[src/rtl/data_mover_bram_ncore.sv]
// Streams words from a source BRAM, splits each word into NUM_CORE operand lanes (a*b or a+b)
// and writes packed lane results to a destination BRAM. Define DATA_MOVER_ACC_EN for per-lane accumulation.
module data_mover_bram_ncore #(
  parameter int CNT_BIT       = 31,
  parameter int AWIDTH        = 12,
  parameter int MEM_SIZE      = 4096,
  parameter int IN_DATA_WIDTH = 8,
  parameter int NUM_CORE      = 2,
  parameter int DWIDTH        = NUM_CORE * 2 * IN_DATA_WIDTH
) (
  input  logic               clk,
  input  logic               reset_n,
  input  logic               i_run,
  input  logic [CNT_BIT-1:0] i_num_cnt,
  input  logic               i_mode,
  input  logic [AWIDTH-1:0]  i_src_base,
  input  logic [AWIDTH-1:0]  i_dst_base,
  output logic               o_idle,
  output logic               o_read,
  output logic               o_write,
  output logic               o_done,
  output logic [AWIDTH-1:0]  addr_b0,
  output logic               ce_b0,
  output logic               we_b0,
  input  logic [DWIDTH-1:0]  q_b0,
  output logic [DWIDTH-1:0]  d_b0,
  output logic [AWIDTH-1:0]  addr_b1,
  output logic               ce_b1,
  output logic               we_b1,
  input  logic [DWIDTH-1:0]  q_b1,
  output logic [DWIDTH-1:0]  d_b1
);

  localparam int W = IN_DATA_WIDTH;

  typedef enum logic [1:0] {S_IDLE, S_RUN, S_DONE} state_t;

  state_t              r_state;
  state_t              w_next;
  logic [CNT_BIT-1:0]  r_cnt;
  logic [CNT_BIT-1:0]  r_rd_cnt;
  logic [CNT_BIT-1:0]  r_wr_cnt;
  logic                r_mode;
  logic [AWIDTH-1:0]   r_src_base;
  logic [AWIDTH-1:0]   r_dst_base;
  logic                r_rd_vld;
  logic                r_we;
  logic [AWIDTH-1:0]   r_wr_addr;
  logic [DWIDTH-1:0]   r_wr_data;
  logic                w_start;
  logic                w_rd_en;
  logic                w_last_wr;
  logic [DWIDTH-1:0]   w_result;
  logic                w_unused;

  assign w_start   = (r_state == S_IDLE) && i_run;
  assign w_rd_en   = (r_state == S_RUN) && (r_rd_cnt < r_cnt);
  // r_wr_cnt is bumped on the edge that raises r_we, so it equals r_cnt during the final write
  assign w_last_wr = r_we && (r_wr_cnt == r_cnt);

  always_ff @(posedge clk or negedge reset_n) begin
    if (!reset_n) r_state <= S_IDLE;
    else          r_state <= w_next;
  end

  always_comb begin
    w_next = r_state;
    case (r_state)
      S_IDLE:  if (i_run) w_next = (i_num_cnt == '0) ? S_DONE : S_RUN;
      S_RUN:   if (w_last_wr) w_next = S_DONE;
      S_DONE:  w_next = S_IDLE;
      default: w_next = S_IDLE;
    endcase
  end

  always_ff @(posedge clk or negedge reset_n) begin
    if (!reset_n) begin
      r_cnt      <= '0;
      r_rd_cnt   <= '0;
      r_wr_cnt   <= '0;
      r_mode     <= 1'b0;
      r_src_base <= '0;
      r_dst_base <= '0;
      r_rd_vld   <= 1'b0;
      r_we       <= 1'b0;
      r_wr_addr  <= '0;
      r_wr_data  <= '0;
    end else begin
      r_rd_vld <= w_rd_en;
      r_we     <= r_rd_vld;
      if (w_start) begin
        r_cnt      <= i_num_cnt;
        r_mode     <= i_mode;
        r_src_base <= i_src_base;
        r_dst_base <= i_dst_base;
        r_rd_cnt   <= '0;
        r_wr_cnt   <= '0;
      end else begin
        if (w_rd_en) r_rd_cnt <= r_rd_cnt + CNT_BIT'(1);
        if (r_rd_vld) begin
          r_wr_data <= w_result;
          r_wr_addr <= r_dst_base + r_wr_cnt[AWIDTH-1:0];
          r_wr_cnt  <= r_wr_cnt + CNT_BIT'(1);
        end
      end
    end
  end

  for (genvar g = 0; g < NUM_CORE; g++) begin : g_lane
    logic [W-1:0]   w_a;
    logic [W-1:0]   w_b;
    logic [2*W-1:0] w_op;
    logic [2*W-1:0] w_res;

    assign w_a  = q_b0[DWIDTH-1-2*W*g -: W];
    assign w_b  = q_b0[DWIDTH-1-W-2*W*g -: W];
    assign w_op = r_mode ? ({{W{1'b0}}, w_a} + {{W{1'b0}}, w_b})
                         : ({{W{1'b0}}, w_a} * {{W{1'b0}}, w_b});

`ifdef DATA_MOVER_ACC_EN
    logic [2*W-1:0] r_acc;

    assign w_res = r_acc + w_op;

    always_ff @(posedge clk or negedge reset_n) begin
      if (!reset_n)      r_acc <= '0;
      else if (w_start)  r_acc <= '0;
      else if (r_rd_vld) r_acc <= w_res;
    end
`else
    assign w_res = w_op;
`endif

    assign w_result[DWIDTH-1-2*W*g -: 2*W] = w_res;
  end

  assign o_idle  = (r_state == S_IDLE);
  assign o_done  = (r_state == S_DONE);
  assign ce_b0   = w_rd_en;
  assign o_read  = w_rd_en;
  assign addr_b0 = w_rd_en ? (r_src_base + r_rd_cnt[AWIDTH-1:0]) : '0;
  assign we_b0   = 1'b0;
  assign d_b0    = '0;
  assign ce_b1   = r_we;
  assign we_b1   = r_we;
  assign o_write = r_we;
  assign addr_b1 = r_wr_addr;
  assign d_b1    = r_wr_data;

  assign w_unused = (^q_b1) ^ (MEM_SIZE == 0);

endmodule

[config.mk]
export PLATFORM = ihp-sg13g2
export DESIGN_NAME = data_mover_bram_ncore
export DESIGN_NICKNAME = d
export VERILOG_FILES = /design/src/rtl/data_mover_bram_ncore.sv
export SDC_FILE = /design/constraint.sdc
export NUM_CORES = 1
export LEC_CHECK = 0
export ABC_CLOCK_PERIOD_IN_PS = 3700
export BUFFER_PORTS_ARGS = -buffer_cell sg13g2_buf_2
export CAP_MARGIN = 40
export CELL_PAD_IN_SITES_DETAIL_PLACEMENT = 1
export CELL_PAD_IN_SITES_GLOBAL_PLACEMENT = 2
export CORE_ASPECT_RATIO = 0.75
export CORE_MARGIN = 20
export CORE_UTILIZATION = 38
export CTS_BUF_LIST = sg13g2_buf_4 sg13g2_buf_8
export DETAILED_ROUTE_END_ITERATION = 16
export MAX_ROUTING_LAYER = Metal4
export PLACE_DENSITY_LB_ADDON = 0.05
export SYNTH_ARGS = -nofsm -noshare
export SYNTH_HDL_FRONTEND = slang
export SYNTH_SLANG_ARGS = --single-unit
[constraint.sdc]
create_clock -name clk -period 3.7 [get_ports clk]
set_input_delay 0.37 -clock clk [delete_from_list [all_inputs] [get_ports clk]]
set_output_delay 0.37 -clock clk [all_outputs]
set_load 0.01 [all_outputs]
# [Word level (Yosys, flattened, before mapping)]
# Cells that the tools add are included.
[word_totals] reg_bits=166 inputBits=123 out_inout_bits=96 wordCells=46
[classes] addsub=6 mul=2 magnitude_cmp=1 n_eq_ne=5 n_mux=11 bitwise=1 n_reduce_logical=9
[op_table] op="two-way mux 31 bit" n=4
[op_table] op="adder 31 x 1 -> 31 bit, second input constant" n=2
[op_table] op="multiplier 8 x 8 -> 16 bit" n=2
[op_table] op="two-way mux 16 bit" n=2
[op_table] op="equality test 31 bit" n=1
[op_table] op="logical NOT 31 bit" n=1
[op_table] op="< comparator 31 bit" n=1
[op_table] op="adder 12 bit" n=2
[op_table] op="adder 8 x 8 -> 9 bit" n=2
[op_table] op="two-way mux 12 bit" n=1
[op_table] op="two-way mux 2 bit" n=3
[op_table] op="inequality test 2 bit, second input constant" n=2
[op_table] op="one-hot mux 2 bit (2 select lines)" n=1
[op_table] op="AND reduction 2 bit" n=2
[op_table] op="nonzero test 2 bit" n=2
[op_table] op="logical AND 1 bit" n=3
[op_table] op="equality test 2 x 1 -> 1 bit, second input constant" n=1
[op_table] op="equality test 2 bit, second input constant" n=1
[op_table] op="logical NOT 2 bit" n=1
[op_table] op="inverter 1 bit" n=1

# [Depth between registers and ports, before layout]
# Gate-level depths: netlist of the first run.
[logic_depth] word_depth=4 ltp_mapped=21 depth_no_buf=17

# [Worst setup path after synthesis of the first run]
# No wires, ideal clock.
[synth_path] path_type="register -> register" start="register r_wr_cnt[0]" end="register r_wr_cnt[30]" setup_time_ps=122 arrival_ps=2586 required_ps=3578 setup_slack_ps=992 path_stages_with_launch=22 n_path_buf=6 synth_period_minus_slack_ps=2708 cell_sequence="dfrbpq_1 -> buf_16 -> and4_1 -> buf_8 -> nand4_1 -> nor2_2 -> and4_1 -> buf_8 -> and4_1 -> buf_8 -> and4_1 -> buf_2 -> nand3_1 -> nor2_2 -> nand3_1 -> nor2_2 -> and4_1 -> buf_8 -> and2_2 -> nand2_2 -> xor2_1 -> nor2_1"
[synth_via] elab_chain_cells=3
[synth_rtl] element="start: declaration" line="42" source="logic [CNT_BIT-1:0] r_wr_cnt;"
[synth_rtl] element="start signal: assignment" line="103" source="r_wr_cnt <= r_wr_cnt + CNT_BIT'(1);"
[synth_rtl] element="adder 31 x 1 -> 31 bit" line="103"
[synth_rtl] element="two-way mux 31 bit" line="100" source="if (r_rd_vld) begin"
[synth_rtl] element="two-way mux 31 bit" line="91" source="if (w_start) begin"
# No other way between the ends. The select of a mux whose other input is x is not followed.
# A chain may end at the register's enable or synchronous reset.

# [Worst setup path in the final report of the first run]
[layout_path] start="register r_rd_cnt[0]" end="output port addr_b0[11]"
[layout_via] elab_chain_cells=3 elab_cells_between_ends=4 cone_classes="add/sub: 1; order compare: 1; mux: 1; reduce/logical: 1"
[layout_rtl] element="start: declaration" line="41" source="logic [CNT_BIT-1:0] r_rd_cnt;"
[layout_rtl] element="start signal: assignment" line="99" source="if (w_rd_en) r_rd_cnt <= r_rd_cnt + CNT_BIT'(1);"
[layout_rtl] element="< comparator 31 bit" line="57" source="assign w_rd_en = (r_state == S_RUN) && (r_rd_cnt < r_cnt);"
[layout_rtl] element="logical AND 1 bit" line="57"
[layout_rtl] element="two-way mux 12 bit *" line="141" source="assign addr_b0 = w_rd_en ? (r_src_base + r_rd_cnt[AWIDTH-1:0]) : '0;"
[layout_rtl] element="end: declaration" line="22" source="output logic [AWIDTH-1:0] addr_b0,"
# Mark *: on every way between the ends. The rest lies on a longest branch, timed or not.

==> results of run 1 <==
-- path summary, 6_finish.rpt --
path	end	cells after the start
worst max-delay path	addr_b0[11]	17
worst min-delay path	r_src_base[5]$_DFFE_PN0P_	3
worst max register to register	r_wr_cnt[30]$_DFFE_PN0P_	15
worst min register to register	d_b1[6]$_DFFE_PN0P_	2
max in group asynchronous	d_b1[30]$_DFFE_PN0P_	5
min in group asynchronous	r_src_base[6]$_DFFE_PN0P_	1
-- power by group through the flow --
stage	Combinational (mW)	Clock [mW]	Sequential (mW)
finish	2.93	1.54	3.60
global route	3.31	1.65	3.67
CTS	2.99	1.57	3.62
detailed placement	2.97	0	3.64
global placement	2.92	0	3.63
floorplan	2.34	0	3.41
-- area by class of cell --
type	count	area, um^2
clock inverter	6	32.7
sequential	166	8130
timing repair buffer	295	2440
tie	33	240
fill	5500	44400
inverter	65	356
multi-input combinational	1705	17800
clock buffer	49	1160
-- synthesized netlist by cell type, types with 3 or more instances --
library cell	instances
xor2_1	91
nand3_1	49
nor2_1	206
a221oi_1	34
nand4_1	38
buf_8	18
a21oi_1	95
nor2_2	4
inv_1	64
and2_1	45
and3_1	15
or3_1	11
dfrbpq_1	166
a22oi_1	51
nand3b_1	12
buf_1	194
a21o_1	46
nor3_1	31
nor4_1	21
mux2_1	60
xnor2_1	259
or2_1	29
buf_2	53
a21oi_2	3
buf_4	19
nand2b_1	52
or4_1	4
o21ai_1	195
and4_1	15
nand2_2	8
nand2_1	305
nor2b_1	25
-- per-layer routing --
layer   global-route usage  wire [um]  part of all wire
Metal5                   -          0                 0
Metal3               0.159      33400              0.50
Metal4                   0        414            0.0063
Metal2               0.184      32300              0.49
-- state kept, by name, indices dropped and copies added, names as in the netlist --
name / flops
addr_b1: 12
ce_b1: 1
d_b1: 32
r_cnt: 31
r_dst_base: 12
r_mode: 1
r_rd_cnt: 31
r_rd_vld: 1
r_src_base: 12
r_state: 2
r_wr_cnt: 31
-- kinds of logic after synthesis --
logic type             after synthesis  share of synthesized area
flip-flops                         166                      0.281
buffers and inverters              350                      0.103
XOR/XNOR                           350                      0.175
AO/OA/AOI/OAI                      424                      0.149
other                                1                   0.000251
AND/OR/NAND/NOR                    871                      0.254
multiplexers                        60                     0.0376
-- worst max-delay path, stage by stage (launching register included) --
cell and delay, ps:
dfrbpq_1 170, buf_1 150, a21oi_1 100, o21ai_1 110
o21ai_1 180, nand3_1 120, a21o_1 160, o21ai_1 150
nand3_1 120, a21o_1 170, o21ai_1 160, nand3_1 150
a221oi_1 190, nor4_1 80, nand3b_1 170, xnor2_1 130
nor2_1 70, buf_2 100
==> results.md, run 1 <==
- CTS Buffer Depth: 3
- Final instance area: 0.0302 mm^2
- Hold crit path type: input port to flip-flop
- Starting Density: 0.388
- Finished Layout Cells: 2,319
- Worst Hold Launch: i_src_base[5]
- Placer congestion estimate: approximately 0.68
- Slack of the worst reg-to-reg path: 810 ps
- Final hold slack: 214 ps
- Hold Violations, Final: 0
- Leading area contributor after synthesis: dfrbpq_1
- Final Skew: 9.97 ps
- Worst Setup SP: r_rd_cnt[0]$_DFFE_PN0P_
- Syn Inst Count: 2,222
- Clock share of power: 0.191
- Rows: 62
- Fraction of layout cells with a size suffix above 1: 0.100
- Die Height: 279 um
- Fin crit period: 3180 ps
- Via count: approximately 14,000
- Post-layout util: 0.405
- Most used DFF post-synth: dfrbpq_1
- Num CTS Buffers: 49
- Mapped cell area: 0.0290 mm^2
- Logic pwr share: 0.363
- DP Area: 0.0290 mm^2
- Yosys warning total: 1
- Tightest Pin Transition: around 470 ps
- Clock Latency Late Sink: 320 ps
- Drt drc: 0
- Sequential fraction of the synthesis area: 0.281
- Synth top area share: 0.281
- Fmax: 315 MHz
- Internal power: 5.48 mW
- Top post-synthesis cells by area: dfrbpq_1 28%, xnor2_1 13%, nand2_1 7.6%, o21ai_1 6.1%, nor2_1 5.2%
- Worst EP arrival: roughly 2800 ps
- Worst-path clk slew: 30 ps
- Post-synth cell types: 36
- Dpl cells: 2,264
- Status: finished with violations
- Post-CTS Resized: 0
- Global route total overflow: 0
- Clk root buf: buf_8
- Vias in the first global route: between 15,000 and 20,000
- CP max FO: 8
- Pre-CTS WS: between 400 and 500 ps
- Failing checks: fanout limit
- Most frequent cells in the layout: 305 x nand2_1, 259 x xnor2_1, 206 x nor2_1
- Crit path launch type: flip-flop
- # Taps: 0
- Pre-antenna DRT Iters: 5
- Antenna Cells: 0
- Sw frac: 0.321
- Psw: 2.59 mW
- Io pins: 219
- Max-fanout violation count: 1
- Core area: around 0.075 mm^2
- Required time worst endpoint: roughly 3300 ps
- CTS tree: done
- Hold-fix buffers, CTS: 0
- Total Power: 8.07 mW
- Count of final setup violators: 0
- RSZ-0062 raised after global routing: no
- Die width: 359 um
- CTS Sinks: 166
- Sequential share of power: 0.446
- Syn_area_per_cell: 13.0 um^2
- P_leak: 2690 nW
- Max Cap Violations: 0
- WL final: 66,100 um
- Number of I/O port buffers: 153
- Tot GR Track Use: 0.118
- Fin nets: 2,438
- Max_slew headroom: 0.813
- Post-DR vias/cell: a little over 6
- Final period util: 0.858
- Peak supply drop: 0.0139 V
- Critical path class: flip-flop to output port
- Pwr per Cell Area: 267 mW/mm^2
- Setup crit end kind: output port
- HPWL after detailed placement: approximately 55,000 um
- ANT nets after route: 0
- Wire per inst: roughly 29 um
- Antenna violations before repair: 0
- Most common cell after layout, fill and taps aside: nand2_1
- Setup Fix Bufs, Post-CTS: 0
- H-tree levels: 5
- First-pass GRT wire length: 103,000 um
- Reg2Reg Launch Point: r_rd_vld$_DFF_PN0_
- Synth-to-Final Area Change: 4.24%
- 1st-iter DRT viols: 527
- Setup_tns: 0 ps
- Total die area: between 0.1 and 0.15 mm^2
- Fin. max-slew vios: 0
- Largest net degree at the start of global routing: 17
- Worst setup margin: 524 ps
- Synthesized flop and latch total: 166
No activity file was read; power rests on OpenSTA's default activity.
==> inputs of run 2 (changes only) <==
- MAX_ROUTING_LAYER: Metal4 -> not set
==> results.md, run 2 (synthesis results as in run 1) <==
- Status: finished with violations
- Failing checks: fanout limit
- Largest net degree at the start of global routing: 17 (unchanged)
- Clock Latency Late Sink: 320 ps (about the same)
- First-pass GRT wire length: 102,000 um (-0.11%)
- Final hold slack: 212 ps (-2.42 ps)
- Crit-path leading delay family: compound AO/OA/AOI/OAI gates
- CP max FO: 8 (unchanged)
- Core area: 0.0746 mm^2 (unchanged)
- Fraction of layout cells with a size suffix above 1: 0.100 (unchanged)
- Final instance area: 0.0302 mm^2 (unchanged)
- Io pins: 219 (unchanged)
- RSZ-0062 raised after global routing: no
- Hold EP: r_src_base[5]$_DFFE_PN0P_
- Pre-antenna DRT Iters: 4 (-1)
- Reg-to-reg endpoint: r_wr_cnt[30]$_DFFE_PN0P_
- Setup crit end kind: output port
- Most frequent cells in the layout: 305 x nand2_1, 259 x xnor2_1, 206 x nor2_1
- P_leak: 2690 nW (unchanged)
- Critical path depth: 17 (unchanged)
- Slack of the worst reg-to-reg path: 820 ps (about the same)
- Worst-path cell chain: buf_1 -> a21oi_1 -> o21ai_1 -> o21ai_1 -> nand3_1 -> a21o_1 -> o21ai_1 -> nand3_1 -> a21o_1 -> o21ai_1 -> nand3_1 -> a221oi_1 -> nor4_1 -> nand3b_1 -> xnor2_1 -> nor2_1 -> buf_2
- Hold Path Depth: 3 (unchanged)
- Sequential cell area: 0.00813 mm^2 (unchanged)
- H-tree levels: 5 (unchanged)
- Post-DR vias/cell: 6.11 (about the same)
- Placer congestion estimate: 0.545 (-20%)
- Required time worst endpoint: 3330 ps (about the same)
- Dpl cells: 2,264 (unchanged)
- Number of I/O port buffers: 153 (unchanged)
- Final Skew: 10.1 ps (+0.164 ps)
- Die Height: 279 um (unchanged)
- Global route total overflow: 0 (unchanged)
- Crit path top cell by count: o21ai_1
- Worst EP arrival: 2770 ps (-40 ps)
- CTS Sinks: 166 (unchanged)
- Hold crit path type: input port to flip-flop
- Die width: 359 um (unchanged)
- 1st-iter DRT viols: 521 (-1.1%)
- WP buf/inv: 2 (unchanged)
- Reg2Reg Launch Point: r_rd_vld$_DFF_PN0_
- Crit path launch type: flip-flop
- CTS tree: done
- ANT nets after route: 0 (unchanged)
- Wire per inst: 28.5 um (-0.12%)
- Fin. max-slew vios: 0 (unchanged)
- Antenna violations before repair: 0 (unchanged)
- R2r worst-path depth: 15 (unchanged)
- WL final: 66,000 um (-0.12%)
- Final period util: 0.849 (-0.00900)
- Max Cap Violations: 0 (unchanged)
- Antenna Cells: 0 (unchanged)
- Tot GR Track Use: 0.0852 (-0.0326)
- Synth-to-Final Area Change: 4.24% (unchanged)
- HPWL after detailed placement: 55,200 um (unchanged)
- Critical path class: flip-flop to output port
- # fillers: 5,500 (unchanged)
- Via count: 14,200 (-0.056%)
- Rows: 62 (unchanged)
- Fin nets: 2,438 (unchanged)
- Setup Fix Bufs, Post-CTS: 0 (unchanged)
- Starting Density: 0.388 (unchanged)
- Tightest Pin Transition: 474 ps (+4.76 ps)
- Peak supply drop: 0.0138 V (-0.24%)
- Fmax: 318 MHz (+1.1%)
- Worst-path clk slew: 30 ps (about the same)
- Most common cell after layout, fill and taps aside: nand2_1
- CP max stage cell: a221oi_1
- Clk root buf: buf_8
- Crit-path max cell delay: 190 ps (about the same)
- DP Area: 0.0290 mm^2 (unchanged)
- Pwr per Cell Area: 267 mW/mm^2 (about the same)
- Finished Layout Cells: 2,319 (unchanged)
- # Taps: 0 (unchanged)
- Max_slew headroom: 0.811 (-0.00190)
- Total Power: 8.06 mW (about the same)
- Fin crit period: 3140 ps (-33.3 ps)
- CTS Buffer Depth: 3 (unchanged)
- Total die area: 0.100 mm^2 (unchanged)
- Post-CTS Resized: 0 (unchanged)
- Vias in the first global route: 15,300 (-0.51%)
- Number of flip-flops in the largest register: 32 (unchanged)
- Hold Violations, Final: 0 (unchanged)
- Max-fanout violation count: 1 (unchanged)
- Count of final setup violators: 0 (unchanged)
- Hold-fix buffers, CTS: 0 (unchanged)
- Num CTS Buffers: 49 (unchanged)
- Drt drc: 0 (unchanged)
- Setup_tns: 0 ps (unchanged)
- Worst Hold Launch: i_src_base[5]
- Footprint of the multi-input gates: 0.0178 mm^2 (unchanged)
[run 2: cell counts in the layout (fill, tap and decap cells not counted)]
No cell type changed its count.
[run 2: layout make-up]
class	instances	area share
timing repair buffer	295	0.0809
clock buffer	49	0.0383
inverter	65	0.0118
multi-input combinational	1705	0.591
clock inverter	6	0.00108
sequential	166	0.269
tie	33	0.00794
[run 2: layer usage]
layer / wire (um) / vias to the layer above / global-route usage
Metal1: - / 7563 / -
Metal2: 32300 / 6500 / 0.184
Metal3: 33300 / 95 / 0.158
Metal4: 456 / 0 / 0.000384
Metal5: 0 / - / 0
[run 2: worst max path at each step]
stage / startpoint / end / slack [ps]
2_1_floorplan: r_wr_cnt[0]$_DFFE_PN0P_ / r_wr_cnt[30]$_DFFE_PN0P_ / 990
3_3_place_gp: q_b0[6] / d_b1[15]$_DFFE_PN0P_ / 450
3_5_place_dp: q_b0[6] / d_b1[15]$_DFFE_PN0P_ / 430
4_1_cts: r_rd_cnt[0]$_DFFE_PN0P_ / addr_b0[11] / 480
5_1_grt: r_rd_cnt[0]$_DFFE_PN0P_ / addr_b0[11] / 210
6_report: r_rd_cnt[0]$_DFFE_PN0P_ / addr_b0[11] / 560
[run 2: per-stage QoR]
stage          setup WS (ps)   util
2_1_floorplan            992      -
3_3_place_gp             449  0.389
3_5_place_dp             433  0.389
4_1_cts                  476  0.405
5_1_grt                  210  0.405
6_report                 558  0.405
[run 2: worst reg2reg max path: cells and delay by family (launching register included)]
| kind | cells | stage delay, ps |
|---|---|---|
| and+or+nand+nor | 14 | 2390 |
| DFF | 1 | 260 |
| xor gates and xnor gates | 1 | 100 |
[run 2: where the power goes]
group | internal [mW] | switching, mW
registers | 3.19 | 0.403
clock network | 0.974 | 0.561
logic | 1.31 | 1.62
total | 5.48 | 2.58
